File: src/rtl/timer_pkg.sv
// Shared types and helpers for the mm:ss countdown timer.
// BCD packing is {m10, m1, s10, s1}.
package timer_pkg;

  typedef enum logic [1:0] {
    IDLE,
    RUN,
    PAUSE,
    EXPIRED
  } timer_state_t;

  localparam logic [3:0] SEC_TENS_MAX = 4'd5;
  localparam logic [3:0] DIGIT_MAX    = 4'd9;

  function automatic logic bcd_time_valid(
    logic [15:0] v
  );
    return (v[15:12] <= DIGIT_MAX) &&
           (v[11:8]  <= DIGIT_MAX) &&
           (v[7:4]   <= SEC_TENS_MAX) &&
           (v[3:0]   <= DIGIT_MAX);
  endfunction

endpackage

File: src/rtl/bcd_digit_dec.sv
// One BCD digit of the down-counting borrow chain.
// A digit at zero wraps to MAX and passes the borrow on.
module bcd_digit_dec #(
  parameter logic [3:0] MAX = 4'd9
) (
  input  logic [3:0] digit,
  input  logic       borrow_in,
  output logic [3:0] next,
  output logic       borrow_out
);

  always_comb begin
    next       = digit;
    borrow_out = 1'b0;
    if (borrow_in) begin
      if (digit == 4'd0) begin
        next       = MAX;
        borrow_out = 1'b1;
      end else begin
        next = digit - 4'd1;
      end
    end
  end

endmodule

File: src/rtl/countdown_timer.sv
// mm:ss BCD countdown timer: prescaled one-second ticks,
// run/pause control, expiry flag and load validation.
module countdown_timer
  import timer_pkg::*;
#(
  parameter int TICK_DIV = 50_000_000
) (
  input  logic        clk,
  input  logic        rst_n,
  input  logic        load,
  input  logic        start,
  input  logic        stop,
  input  logic [15:0] set_value,
  output logic [15:0] digits,
  output logic        running,
  output logic        expired,
  output logic        done,
  output logic        load_err
);

  localparam int PW = $clog2(TICK_DIV);
  localparam logic [PW-1:0] LAST = PW'(TICK_DIV - 1);

  timer_state_t  state;
  logic [PW-1:0] presc;
  logic          tick;
  logic [15:0]   dec_val;
  logic [4:0]    borrow;
  logic          at_end;

  assign tick      = (state == RUN) && (presc == LAST);
  assign borrow[0] = 1'b1;

  for (genvar i = 0; i < 4; i++) begin : g_dec
    localparam logic [3:0] DMAX =
      (i == 1) ? SEC_TENS_MAX : DIGIT_MAX;
    bcd_digit_dec #(.MAX(DMAX)) u_dec (
      .digit      (digits[4*i +: 4]),
      .borrow_in  (borrow[i]),
      .next       (dec_val[4*i +: 4]),
      .borrow_out (borrow[i+1])
    );
  end

  // A borrow out of m10 cannot occur from a nonzero value,
  // but treat it as expiry rather than wrapping to 99:59.
  assign at_end = (dec_val == 16'h0000) || borrow[4];

  always_ff @(posedge clk) begin
    if (!rst_n) begin
      state    <= IDLE;
      presc    <= '0;
      digits   <= 16'h0000;
      running  <= 1'b0;
      expired  <= 1'b0;
      done     <= 1'b0;
      load_err <= 1'b0;
    end else begin
      done     <= 1'b0;
      load_err <= 1'b0;
      unique case (state)
        RUN: begin
          presc <= tick ? '0 : presc + PW'(1);
          if (tick) begin
            digits <= at_end ? 16'h0000 : dec_val;
          end
          if (tick && at_end) begin
            state   <= EXPIRED;
            running <= 1'b0;
            expired <= 1'b1;
            done    <= 1'b1;
          end else if (stop) begin
            state   <= PAUSE;
            running <= 1'b0;
          end
        end
        IDLE, PAUSE, EXPIRED: begin
          if (load) begin
            if (bcd_time_valid(set_value)) begin
              digits  <= set_value;
              state   <= IDLE;
              presc   <= '0;
              expired <= 1'b0;
            end else begin
              load_err <= 1'b1;
            end
          end else if (start && (state != EXPIRED) &&
                       (digits != 16'h0000)) begin
            state   <= RUN;
            running <= 1'b1;
          end
        end
        default: begin
          state   <= IDLE;
          running <= 1'b0;
          expired <= 1'b0;
        end
      endcase
    end
  end

endmodule
File: config.mk
export PLATFORM = asap7
export DESIGN_NAME = countdown_timer
export DESIGN_NICKNAME = d
export VERILOG_FILES = /design/src/rtl/timer_pkg.sv /design/src/rtl/bcd_digit_dec.sv /design/src/rtl/countdown_timer.sv
export SDC_FILE = /design/constraint.sdc
export NUM_CORES = 1
export LEC_CHECK = 0
export BUFFER_PORTS_ARGS = -buffer_cell BUFx3_ASAP7_75t_R
export CAP_MARGIN = 30
export CORE_MARGIN = 0.75
export CORE_UTILIZATION = 35
export CORNER = TC
export CTS_CLUSTER_DIAMETER = 5
export DETAILED_ROUTE_END_ITERATION = 8
export REMOVE_ABC_BUFFERS = 1
export SLEW_MARGIN = 40
export SYNTH_ARGS = -nofsm -noshare
export SYNTH_HDL_FRONTEND = slang
export SYNTH_SLANG_ARGS = --single-unit
File: constraint.sdc
# times in ps, capacitances in fF
create_clock -name clk -period 630 [get_ports clk]
set_clock_uncertainty 20 [all_clocks]
set_input_delay 126 -clock clk [delete_from_list [all_inputs] [get_ports clk]]
set_output_delay 126 -clock clk [all_outputs]
set_load 2 [all_outputs]
==> results_dict.tcl, run 1 <==
set metrics [dict create \
    total_number_of_h_tree_levels 2 \
    timing.hold.worst.class "flip-flop to flip-flop" \
    grt_pass1_vias 3293 \
    timing.critical_path.arrival_ps 531 \
    timing.reg2reg.setup_slack_ps 133 \
    fp.dieH_um 12.7 \
    setup_viol_count_final 0 \
    power_leakage_nw 46.2 \
    gr-usage-m2 0.169 \
    tritoncts.num_buffers 5 \
    required_ps 665 \
    result_of_the_run "finished clean" \
    post_synth_instance_area_sq_um 43.8 \
    global_route.usage.total 0.0723 \
    fp.coreArea_sq_um 124 \
    finalPower_mw 0.428 \
    min_period_ps 497 \
    synth.avg_cell_area_sq_um 0.118 \
    grt_first_pass_wirelength_um 1520 \
    clk_root_buffer_cell "BUFx4" \
    die_w_um 12.7 \
    grt_remaining_overflow 0 \
    grt-busiest-layer "M2" \
    final.period_utilization 0.788 \
    hold_start "presc[23]" \
    critical_path.endpoint_type "flip-flop" \
    yosys_warnings 1 \
    worstMarginPinSlew_ps 166 \
    ioPinCount 41 \
    fmax_achieved_ghz 2.01 \
    antenna_cells 0 \
    drive_gt1_frac 0.340 \
    drt-vias-per-instance 7.08 \
    grt_use_m4 0.0175 \
    cts.clk_slew.worst_paths_ps 29 \
    crit-reg2reg-launch "presc[13]" \
    cts_setup_buffers 0 \
    critical_path.max_fanout 22 \
    synth_sequential_area_ratio 0.319 \
    post_synth_inst_count 373 \
    hold_viol 0 \
    ctsHoldBuffers 0 \
    port-buffer-count 40 \
    first_pass_iters 2 \
    critical_path.startpoint_type "flip-flop" \
    initial_core_util 0.354 \
    cp-startpoint "presc[13]" \
    routed-via-count 3432 \
    setup-tns-final_ps 0 \
    grt_util_m3 0.146 \
    synth_seq_cells 48 \
    dpl.hpwl_um 680 \
    drt-total-wl_um 938 \
    gp_congestion 0.543 \
    syn2layout_area_growth_pct 13.8 \
    slew-limit-headroom 0.482 \
    dr.first_iter.drc_count 44 \
    synth.lib_cells_used.distinct 28 \
    dp_worst_setup_slack_ps 142 \
    finalMaxSlewViolations 0 \
    setup_repair_after_global_routing_missed_its_margin "false" \
    design.die.area_sq_um 161 \
    fin_nets 424 \
    hold_ws_ps 43.2 \
    clock_sinks 48 \
    avgRoutedWirePerCell_um 1.93 \
    fin_util 0.403 \
    grt_start_max_net_pins 36 \
    timing_worst_setup_path_type "flip-flop to flip-flop" \
    drv.max_cap_violation_count 0 \
    cts.path.max_buffers 2 \
    antenna_violating_nets_left 0 \
    vdd_drop_max_v 0.00290 \
    power_density_nw_per_um2 8570 \
    drt_drc_violations_left 0 \
    std_cell_rows 41 \
    clkLatencyLatePin_ps 59 \
    timing.final.ws_setup_ps 133 \
    ctsResizeCount 0 \
    clock_tree_from_tritoncts "built" \
]
==> state kept, by name (all words and copies together), names as in the netlist <==
| name | count |
|---|---|
| presc | 26 |
| digits | 16 |
| state | 2 |
| done | 1 |
| expired | 1 |
| load_err | 1 |
| running | 1 |
==> report_power, final <==
group	total (mW)	internal, mW	leakage, nW	switching, mW
Combinational	0.228	0.111	34.0	0.118
Clock	0.0671	0.0369	1.62	0.0303
Sequential	0.132	0.113	10.6	0.0190
==> cell families after synthesis <==
| kind of cell | after synthesis | synth area share |
|---|---|---|
| AOI/OAI and AO/OA | 118 | 0.293 |
| DFF | 48 | 0.319 |
| buffers and inverters | 71 | 0.0871 |
| and+or+nand+nor | 130 | 0.278 |
| xor gates and xnor gates | 6 | 0.0219 |
==> layout by cell type, fill, tap and decap left out, drive strengths merged, types with 7 or more instances in the layout <==
cell type | netlist | routed
AND3 | 24 | 24
DFFHQN | 48 | 48
NOR2 | 25 | 25
AOI21 | 13 | 13
AO21 | 30 | 30
OA21 | 40 | 40
BUF | 22 | 52
AND2 | 11 | 11
OR3 | 15 | 15
OR4 | 8 | 8
AND4 | 11 | 11
OA211 | 20 | 20
INV | 49 | 49
OR5 | 7 | 7
NAND2 | 16 | 16
==> synth_stat cells <==
cell type	instances	area, sq um
AOI211x1	6	1.05
AO21x1	30	2.62
AND5x1	4	0.467
NOR2x1	25	2.19
NAND3x1	1	0.160
OR3x1	15	1.31
OR5x1	7	0.816
NAND2x1	16	1.40
AOI21x1	13	1.52
BUFx6f	1	0.146
AO32x1	5	0.583
AO31x2	1	0.233
OA21x2	40	4.08
XNOR2x2	5	0.802
INVx1	49	2.14
DFFHQNx1	48	14.0
AND3x2	1	0.102
AOI221x1	1	0.204
AND2x2	11	0.962
AND3x1	23	2.01
NOR3x1	2	0.321
XOR2x2	1	0.160
AND4x1	11	1.12
OR4x1	8	0.816
OAI21x1	2	0.233
OR2x2	6	0.525
BUFx2	21	1.53
OA211x2	20	2.33
==> critical path: stages, from the launching register on <==
cell	delay, ps
DFFHQNx1	73
OR4x1	51
OR5x1	49
OR5x1	53
OAI21x1	80
NAND2x1	87
AO21x1	38
OA211x2	35
==> cell type report <==
class | instances | area [sq um]
inverters | 49 | 2.14
clock buffers | 7 | 1.15
multi-input cells | 254 | 26.0
fillers | 639 | 73.9
repair buffers | 45 | 4.17
flip-flops and latches | 48 | 14.0
well taps | 82 | 2.39
==> per-layer routing <==
| layer | vias up | wire (um) |
|---|---|---|
| M1 | 1376 | - |
| M2 | 1884 | 419 |
| M3 | 134 | 446 |
| M4 | 38 | 47 |
| M5 | 0 | 24 |
| M6 | 0 | 0 |
| M7 | - | 0 |
==> per-stage QoR <==
step	cells	area (sq um)
after floorplan	351	42.2
after global placement	474	48.1
after detailed placement	478	48.7
after CTS	485	49.9
after global routing	485	49.9
final	485	49.9
==> final timing paths <==
check,to,cells after the start
setup reg to reg,digits[5],7
setup / recovery,digits[5],7
hold / removal,presc[23],1
hold reg to reg,presc[23],1
No activity file was read; power rests on OpenSTA's default activity.
==> inputs of run 2 (changes only) <==
==> constraint.sdc (replaced) <==
# times in ps, capacitances in fF
create_clock -name clk -period 500 [get_ports clk]
set_clock_uncertainty 20 [all_clocks]
set_input_delay 100 -clock clk [delete_from_list [all_inputs] [get_ports clk]]
set_output_delay 100 -clock clk [all_outputs]
set_load 2 [all_outputs]
==> run 2 against run 1 <==
Net effect: fmax grew 13%; sequential share of layout area is 0.20 points higher; hold slack got worse by 3.7 ps; power rose by 24%; clock-buffer cell count increased by 1; global-route usage increased by 0.11 points; critical path depth stayed put; via count increased by 1.7%; critical endpoint is now presc[25].
==> results_dict.tcl, run 2 (synthesized netlist as in run 1, its figures left out) <==
set metrics [dict create \
    result_of_the_run "finished clean" \
    required_ps 527 \
    final.fill_count 643 \
    clkLatencyLatePin_ps 59 \
    max_flop_register "presc" \
    antenna_cells 0 \
    mostFrequentLayoutCells "INVx1 (49), DFFHQNx1 (48), BUFx3 (45), OA21x2 (40), AO21x1 (30)" \
    finalMaxSlewViolations 0 \
    crit_chain "OR3x1 -> OR5x1 -> OR4x1 -> OR5x1 -> OR4x1 -> XOR2x2 -> AND3x2" \
    avgRoutedWirePerCell_um 1.98 \
    slew-limit-headroom 0.576 \
    design.die.area_sq_um 161 \
    grt_first_pass_wirelength_um 1540 \
    crit-reg2reg-launch "presc[0]" \
    timing.hold.worst.class "input port to flip-flop" \
    cts_setup_buffers 0 \
    reg2regPathDepth 7 \
    dp_worst_setup_slack_ps 61.0 \
    timing_worst_setup_path_type "flip-flop to flip-flop" \
    std_cell_rows 41 \
    final.period_utilization 0.882 \
    drt-vias-per-instance 7.19 \
    dpl.hpwl_um 687 \
    worstMarginPinSlew_ps 136 \
    cell_internal_pwr_mw 0.319 \
    switching_share 0.398 \
    fin_nets 424 \
    min_period_ps 441 \
    fin_util 0.400 \
    total_number_of_h_tree_levels 2 \
    critical_path.startpoint_type "flip-flop" \
    grt_start_max_net_pins 36 \
    routed-via-count 3492 \
    drt_drc_violations_left 0 \
    seq_power_share 0.313 \
    wirelength_m2_um 409 \
    syn2layout_area_growth_pct 13.0 \
    grt_remaining_overflow 0 \
    whs_path_depth 2 \
    grt_pass1_vias 3176 \
    cts.path.max_buffers 2 \
    worst_path_largest_cell_delay_ps 71 \
    drt-total-wl_um 960 \
    critical_path.max_fanout 6 \
    timing.final.ws_setup_ps 58.8 \
    power_leakage_nw 45.5 \
    path_buf_inv 0 \
    die_w_um 12.7 \
    setup_repair_after_global_routing_missed_its_margin "false" \
    largest_registers "presc (26), digits (16), state (2)" \
    tritoncts.num_buffers 5 \
    cp-startpoint "presc[0]" \
    timing.critical_path.arrival_ps 468 \
    mostFrequentLayoutCell "INVx1" \
    critical_path.endpoint_type "flip-flop" \
    setup-tns-final_ps 0 \
    dr.first_iter.drc_count 110 \
    fmax_achieved_ghz 2.27 \
    cts.clk_slew.worst_paths_ps 28 \
    clk_root_buffer_cell "BUFx4" \
    setup_viol_count_final 0 \
    m3_wirelength_um 461 \
    port-buffer-count 40 \
    global_route.usage.total 0.0735 \
    power.share.combinational 0.543 \
    ioPinCount 41 \
    power_density_nw_per_um2 10700 \
    vdd_drop_max_v 0.00436 \
    largest_register_ff_count 26 \
    hold_end "load_err" \
    gp_congestion 0.600 \
    antenna_violating_nets_left 0 \
    drv.max_cap_violation_count 0 \
    hold_viol 0 \
    ctsResizeCount 0 \
    netsw_mw 0.211 \
    fp.coreArea_sq_um 124 \
    hold_start "load" \
    initial_core_util 0.354 \
    top_metal_used "M5" \
    clock_tree_from_tritoncts "built" \
    m4RoutedLength_um 60 \
    crit-reg2reg-capture "presc[25]" \
    first_pass_iters 3 \
    critPathTopFamily "simple AND/OR/NAND/NOR gates" \
    drive_gt1_frac 0.342 \
    clock_sinks 48 \
    timing.reg2reg.setup_slack_ps 59 \
    power.clock.fraction 0.144 \
    ctsHoldBuffers 0 \
    fp.dieH_um 12.7 \
    worst_path_max_delay_cell "DFFHQNx1" \
]
[run 2: changes by cell type in the layout (fill, tap and decap cells not counted), sizes merged]
cell	delta
BUF	+1
[run 2: layer usage]
metal | vias to the layer above | global-route usage
M1 | 1377 | -
M2 | 1905 | 0.177
M3 | 171 | 0.143
M4 | 39 | 0.0170
M5 | 0 | 0.0204
M6 | 0 | 0
M7 | - | 0
[run 2: final cells by class]
| type | count | area, sq um | share of cell area |
|---|---|---|---|
| clock buffers | 8 | 1.04 | 0.0209 |
| inverters | 49 | 2.14 | 0.0433 |
| well taps | 82 | 2.39 | 0.0483 |
| flip-flops and latches | 48 | 14.0 | 0.283 |
| multi-input cells | 254 | 26.0 | 0.525 |
| repair buffers | 45 | 3.94 | 0.0795 |
[run 2: worst max path at each step]
stage	endpoint	slack [ps]	cells past startpoint
2_1_floorplan	digits[5]	68	7
3_3_place_gp	presc[25]	63	7
3_5_place_dp	presc[25]	61	7
4_1_cts	presc[25]	62	7
5_1_grt	presc[25]	50	7
6_report	presc[25]	59	7
[run 2: per-stage QoR]
step	cells	power (mW)	hold slack (ps)	cell area, sq um
finish	486	0.530	39.5	49.5
global route	486	0.550	35.4	49.5
CTS	486	0.531	37.2	49.5
floorplan	351	0.397	41.3	42.2
detailed placement	478	0.457	45.8	48.5
global placement	478	0.457	45.3	48.5
[run 2: power by group through the flow]
stage | registers (mW) | logic (mW) | clock network, mW
floorplan | 0.167 | 0.230 | 0
CTS | 0.166 | 0.288 | 0.0771
global route | 0.168 | 0.301 | 0.0811
detailed placement | 0.171 | 0.286 | 0
global placement | 0.171 | 0.285 | 0
finish | 0.166 | 0.288 | 0.0763
==> inputs of run 3 (changes only) <==
--- a/config.mk
+++ b/config.mk
@@ -12,7 +12,6 @@
 export CORNER = TC
 export CTS_CLUSTER_DIAMETER = 5
 export DETAILED_ROUTE_END_ITERATION = 8
-export REMOVE_ABC_BUFFERS = 1
 export SLEW_MARGIN = 40
 export SYNTH_ARGS = -nofsm -noshare
 export SYNTH_HDL_FRONTEND = slang
==> run 3 against run 2 <==
Net effect: non-clock buffer count stayed put; utilization is 0.18 points lower; global-route usage is 0.36 points lower; sequential share of layout area is 0.13 points higher; power is 2.7% lower; register-to-register slack better by 4 ps; critical path type unchanged.
==> results_dict.tcl, run 3 (synthesized netlist as in run 1, its figures left out) <==
set metrics [dict create \
    result_of_the_run "finished clean" \
    setup_viol_count_final 0 \
    vdd_drop_max_v 0.00357 \
    total_number_of_h_tree_levels 2 \
    clk_root_buffer_cell "BUFx4" \
    clkLatencyLatePin_ps 60 \
    drt-total-wl_um 922 \
    clock_tree_from_tritoncts "built" \
    finalMaxSlewViolations 0 \
    critical_path.endpoint_type "flip-flop" \
    stages_on_the_worst_setup_path 7 \
    cts.path.max_buffers 2 \
    power_leakage_nw 45.1 \
    avgRoutedWirePerCell_um 1.90 \
    crit-reg2reg-capture "presc[25]" \
    critPathTopFamily "simple AND/OR/NAND/NOR gates" \
    timing.critical_path.arrival_ps 464 \
    critical_path.endpoint "presc[25]" \
    timing.reg2reg.setup_slack_ps 63 \
    std_cell_rows 41 \
    dr.first_iter.drc_count 63 \
    antenna_cells 0 \
    gp_congestion 0.516 \
    seq_power_share 0.322 \
    netsw_mw 0.209 \
    syn2layout_area_growth_pct 12.5 \
    hold_viol 0 \
    ioPinCount 41 \
    required_ps 527 \
    routed-via-count 3453 \
    setup_repair_after_global_routing_missed_its_margin "false" \
    fmax_achieved_ghz 2.29 \
    dp_worst_setup_slack_ps 62.3 \
    grt_start_max_net_pins 36 \
    max_flop_register "presc" \
    cell_internal_pwr_mw 0.307 \
    ctsHoldBuffers 0 \
    crit_chain "OR4x1 -> OR5x1 -> OR4x1 -> OR5x1 -> OR4x1 -> XOR2x2 -> AND3x2" \
    mostFrequentLayoutCells "INVx1 (49), DFFHQNx1 (48), BUFx3 (45), OA21x2 (40), AO21x1 (30)" \
    path_buf_inv 0 \
    fp.coreArea_sq_um 124 \
    crit-reg2reg-launch "presc[8]" \
    port-buffer-count 40 \
    fin_nets 424 \
    grt_first_pass_wirelength_um 1480 \
    worst_path_largest_cell_delay_ps 77 \
    switching_share 0.405 \
    global_route.usage.total 0.0699 \
    power.clock.fraction 0.125 \
    dpl.hpwl_um 662 \
    drt-vias-per-instance 7.10 \
    grt_remaining_overflow 0 \
    fp.dieH_um 12.7 \
    worst_path_max_delay_cell "DFFHQNx1" \
    timing.final.ws_setup_ps 63.0 \
    synthesis.nets 394 \
    mostFrequentLayoutCell "INVx1" \
    dpl.cell_count 478 \
    finalNonFillerCells 486 \
    path_common_cell "OR4x1" \
    min_period_ps 437 \
    ctsResizeCount 0 \
    initial_core_util 0.354 \
    critical_path.max_fanout 7 \
    grt_pass1_vias 3153 \
    largest_registers "presc (26), digits (16), state (2)" \
    largest_register_ff_count 26 \
    worstMarginPinSlew_ps 139 \
    finalPower_mw 0.516 \
    cp-startpoint "presc[8]" \
    cts.clk_slew.worst_paths_ps 29 \
    power.share.combinational 0.554 \
    die_w_um 12.7 \
    cts_setup_buffers 0 \
    drt_drc_violations_left 0 \
    slew-limit-headroom 0.565 \
    antenna_violating_nets_left 0 \
    drv.max_cap_violation_count 0 \
    critical_path.startpoint_type "flip-flop" \
    first_pass_iters 3 \
    drive_gt1_frac 0.342 \
    timing_worst_setup_path_type "flip-flop to flip-flop" \
    setup-tns-final_ps 0 \
    final.period_utilization 0.874 \
    clock_sinks 48 \
    fin_util 0.398 \
    timing.hold.worst.class "input port to flip-flop" \
    tritoncts.num_buffers 5 \
    reg2regPathDepth 7 \
    power_density_nw_per_um2 10500 \
    design.die.area_sq_um 161 \
]
run 3: changes by cell type in the layout (fill, tap and decap cells not counted):
cell / previous run / this run
BUFx10: 2 / 0
INVx3: 0 / 1
BUFx4f: 1 / 2
run 3: worst min path at each step:
stage	from	to	slack, ps	depth (start not counted)
floorplan	presc[23]	presc[23]	41	1
global placement	presc[23]	presc[23]	45	1
detailed placement	presc[23]	presc[23]	46	1
CTS	load	load_err	38	2
global route	load	load_err	36	2
finish	load	load_err	40	2
run 3: power by group through the flow:
stage	logic [mW]	registers (mW)	clock network [mW]
final	0.286	0.166	0.0643
after global routing	0.299	0.167	0.0685
after CTS	0.285	0.166	0.0653
after detailed placement	0.285	0.171	0
after global placement	0.284	0.171	0
after floorplan	0.251	0.164	0
run 3: final cells by class:
class / instances / area (sq um)
flip-flops and latches: 48 / 14.0
well taps: 82 / 2.39
repair buffers: 45 / 3.94
clock buffers: 7 / 0.744
inverters: 49 / 2.14
multi-input cells: 254 / 26.0
fillers: 636 / 74.4
clock inverters: 1 / 0.0729
run 3: routing by layer:
metal,vias up,wire length [um],part of all wire,track usage
M6,0,0,0,0
M5,0,17,0.018,0.0152
M3,186,431,0.47,0.135
M2,1861,399,0.43,0.168
M7,-,0,0,0
M4,29,73,0.079,0.0222
M1,1377,-,-,-
run 3: per-stage QoR:
stage | hold slack [ps] | area, sq um
3_3_place_gp | 45.4 | 48.5
6_report | 40.2 | 49.3
4_1_cts | 38.1 | 49.3
5_1_grt | 36.5 | 49.3
2_1_floorplan | 41.3 | 43.8
3_5_place_dp | 45.9 | 48.5
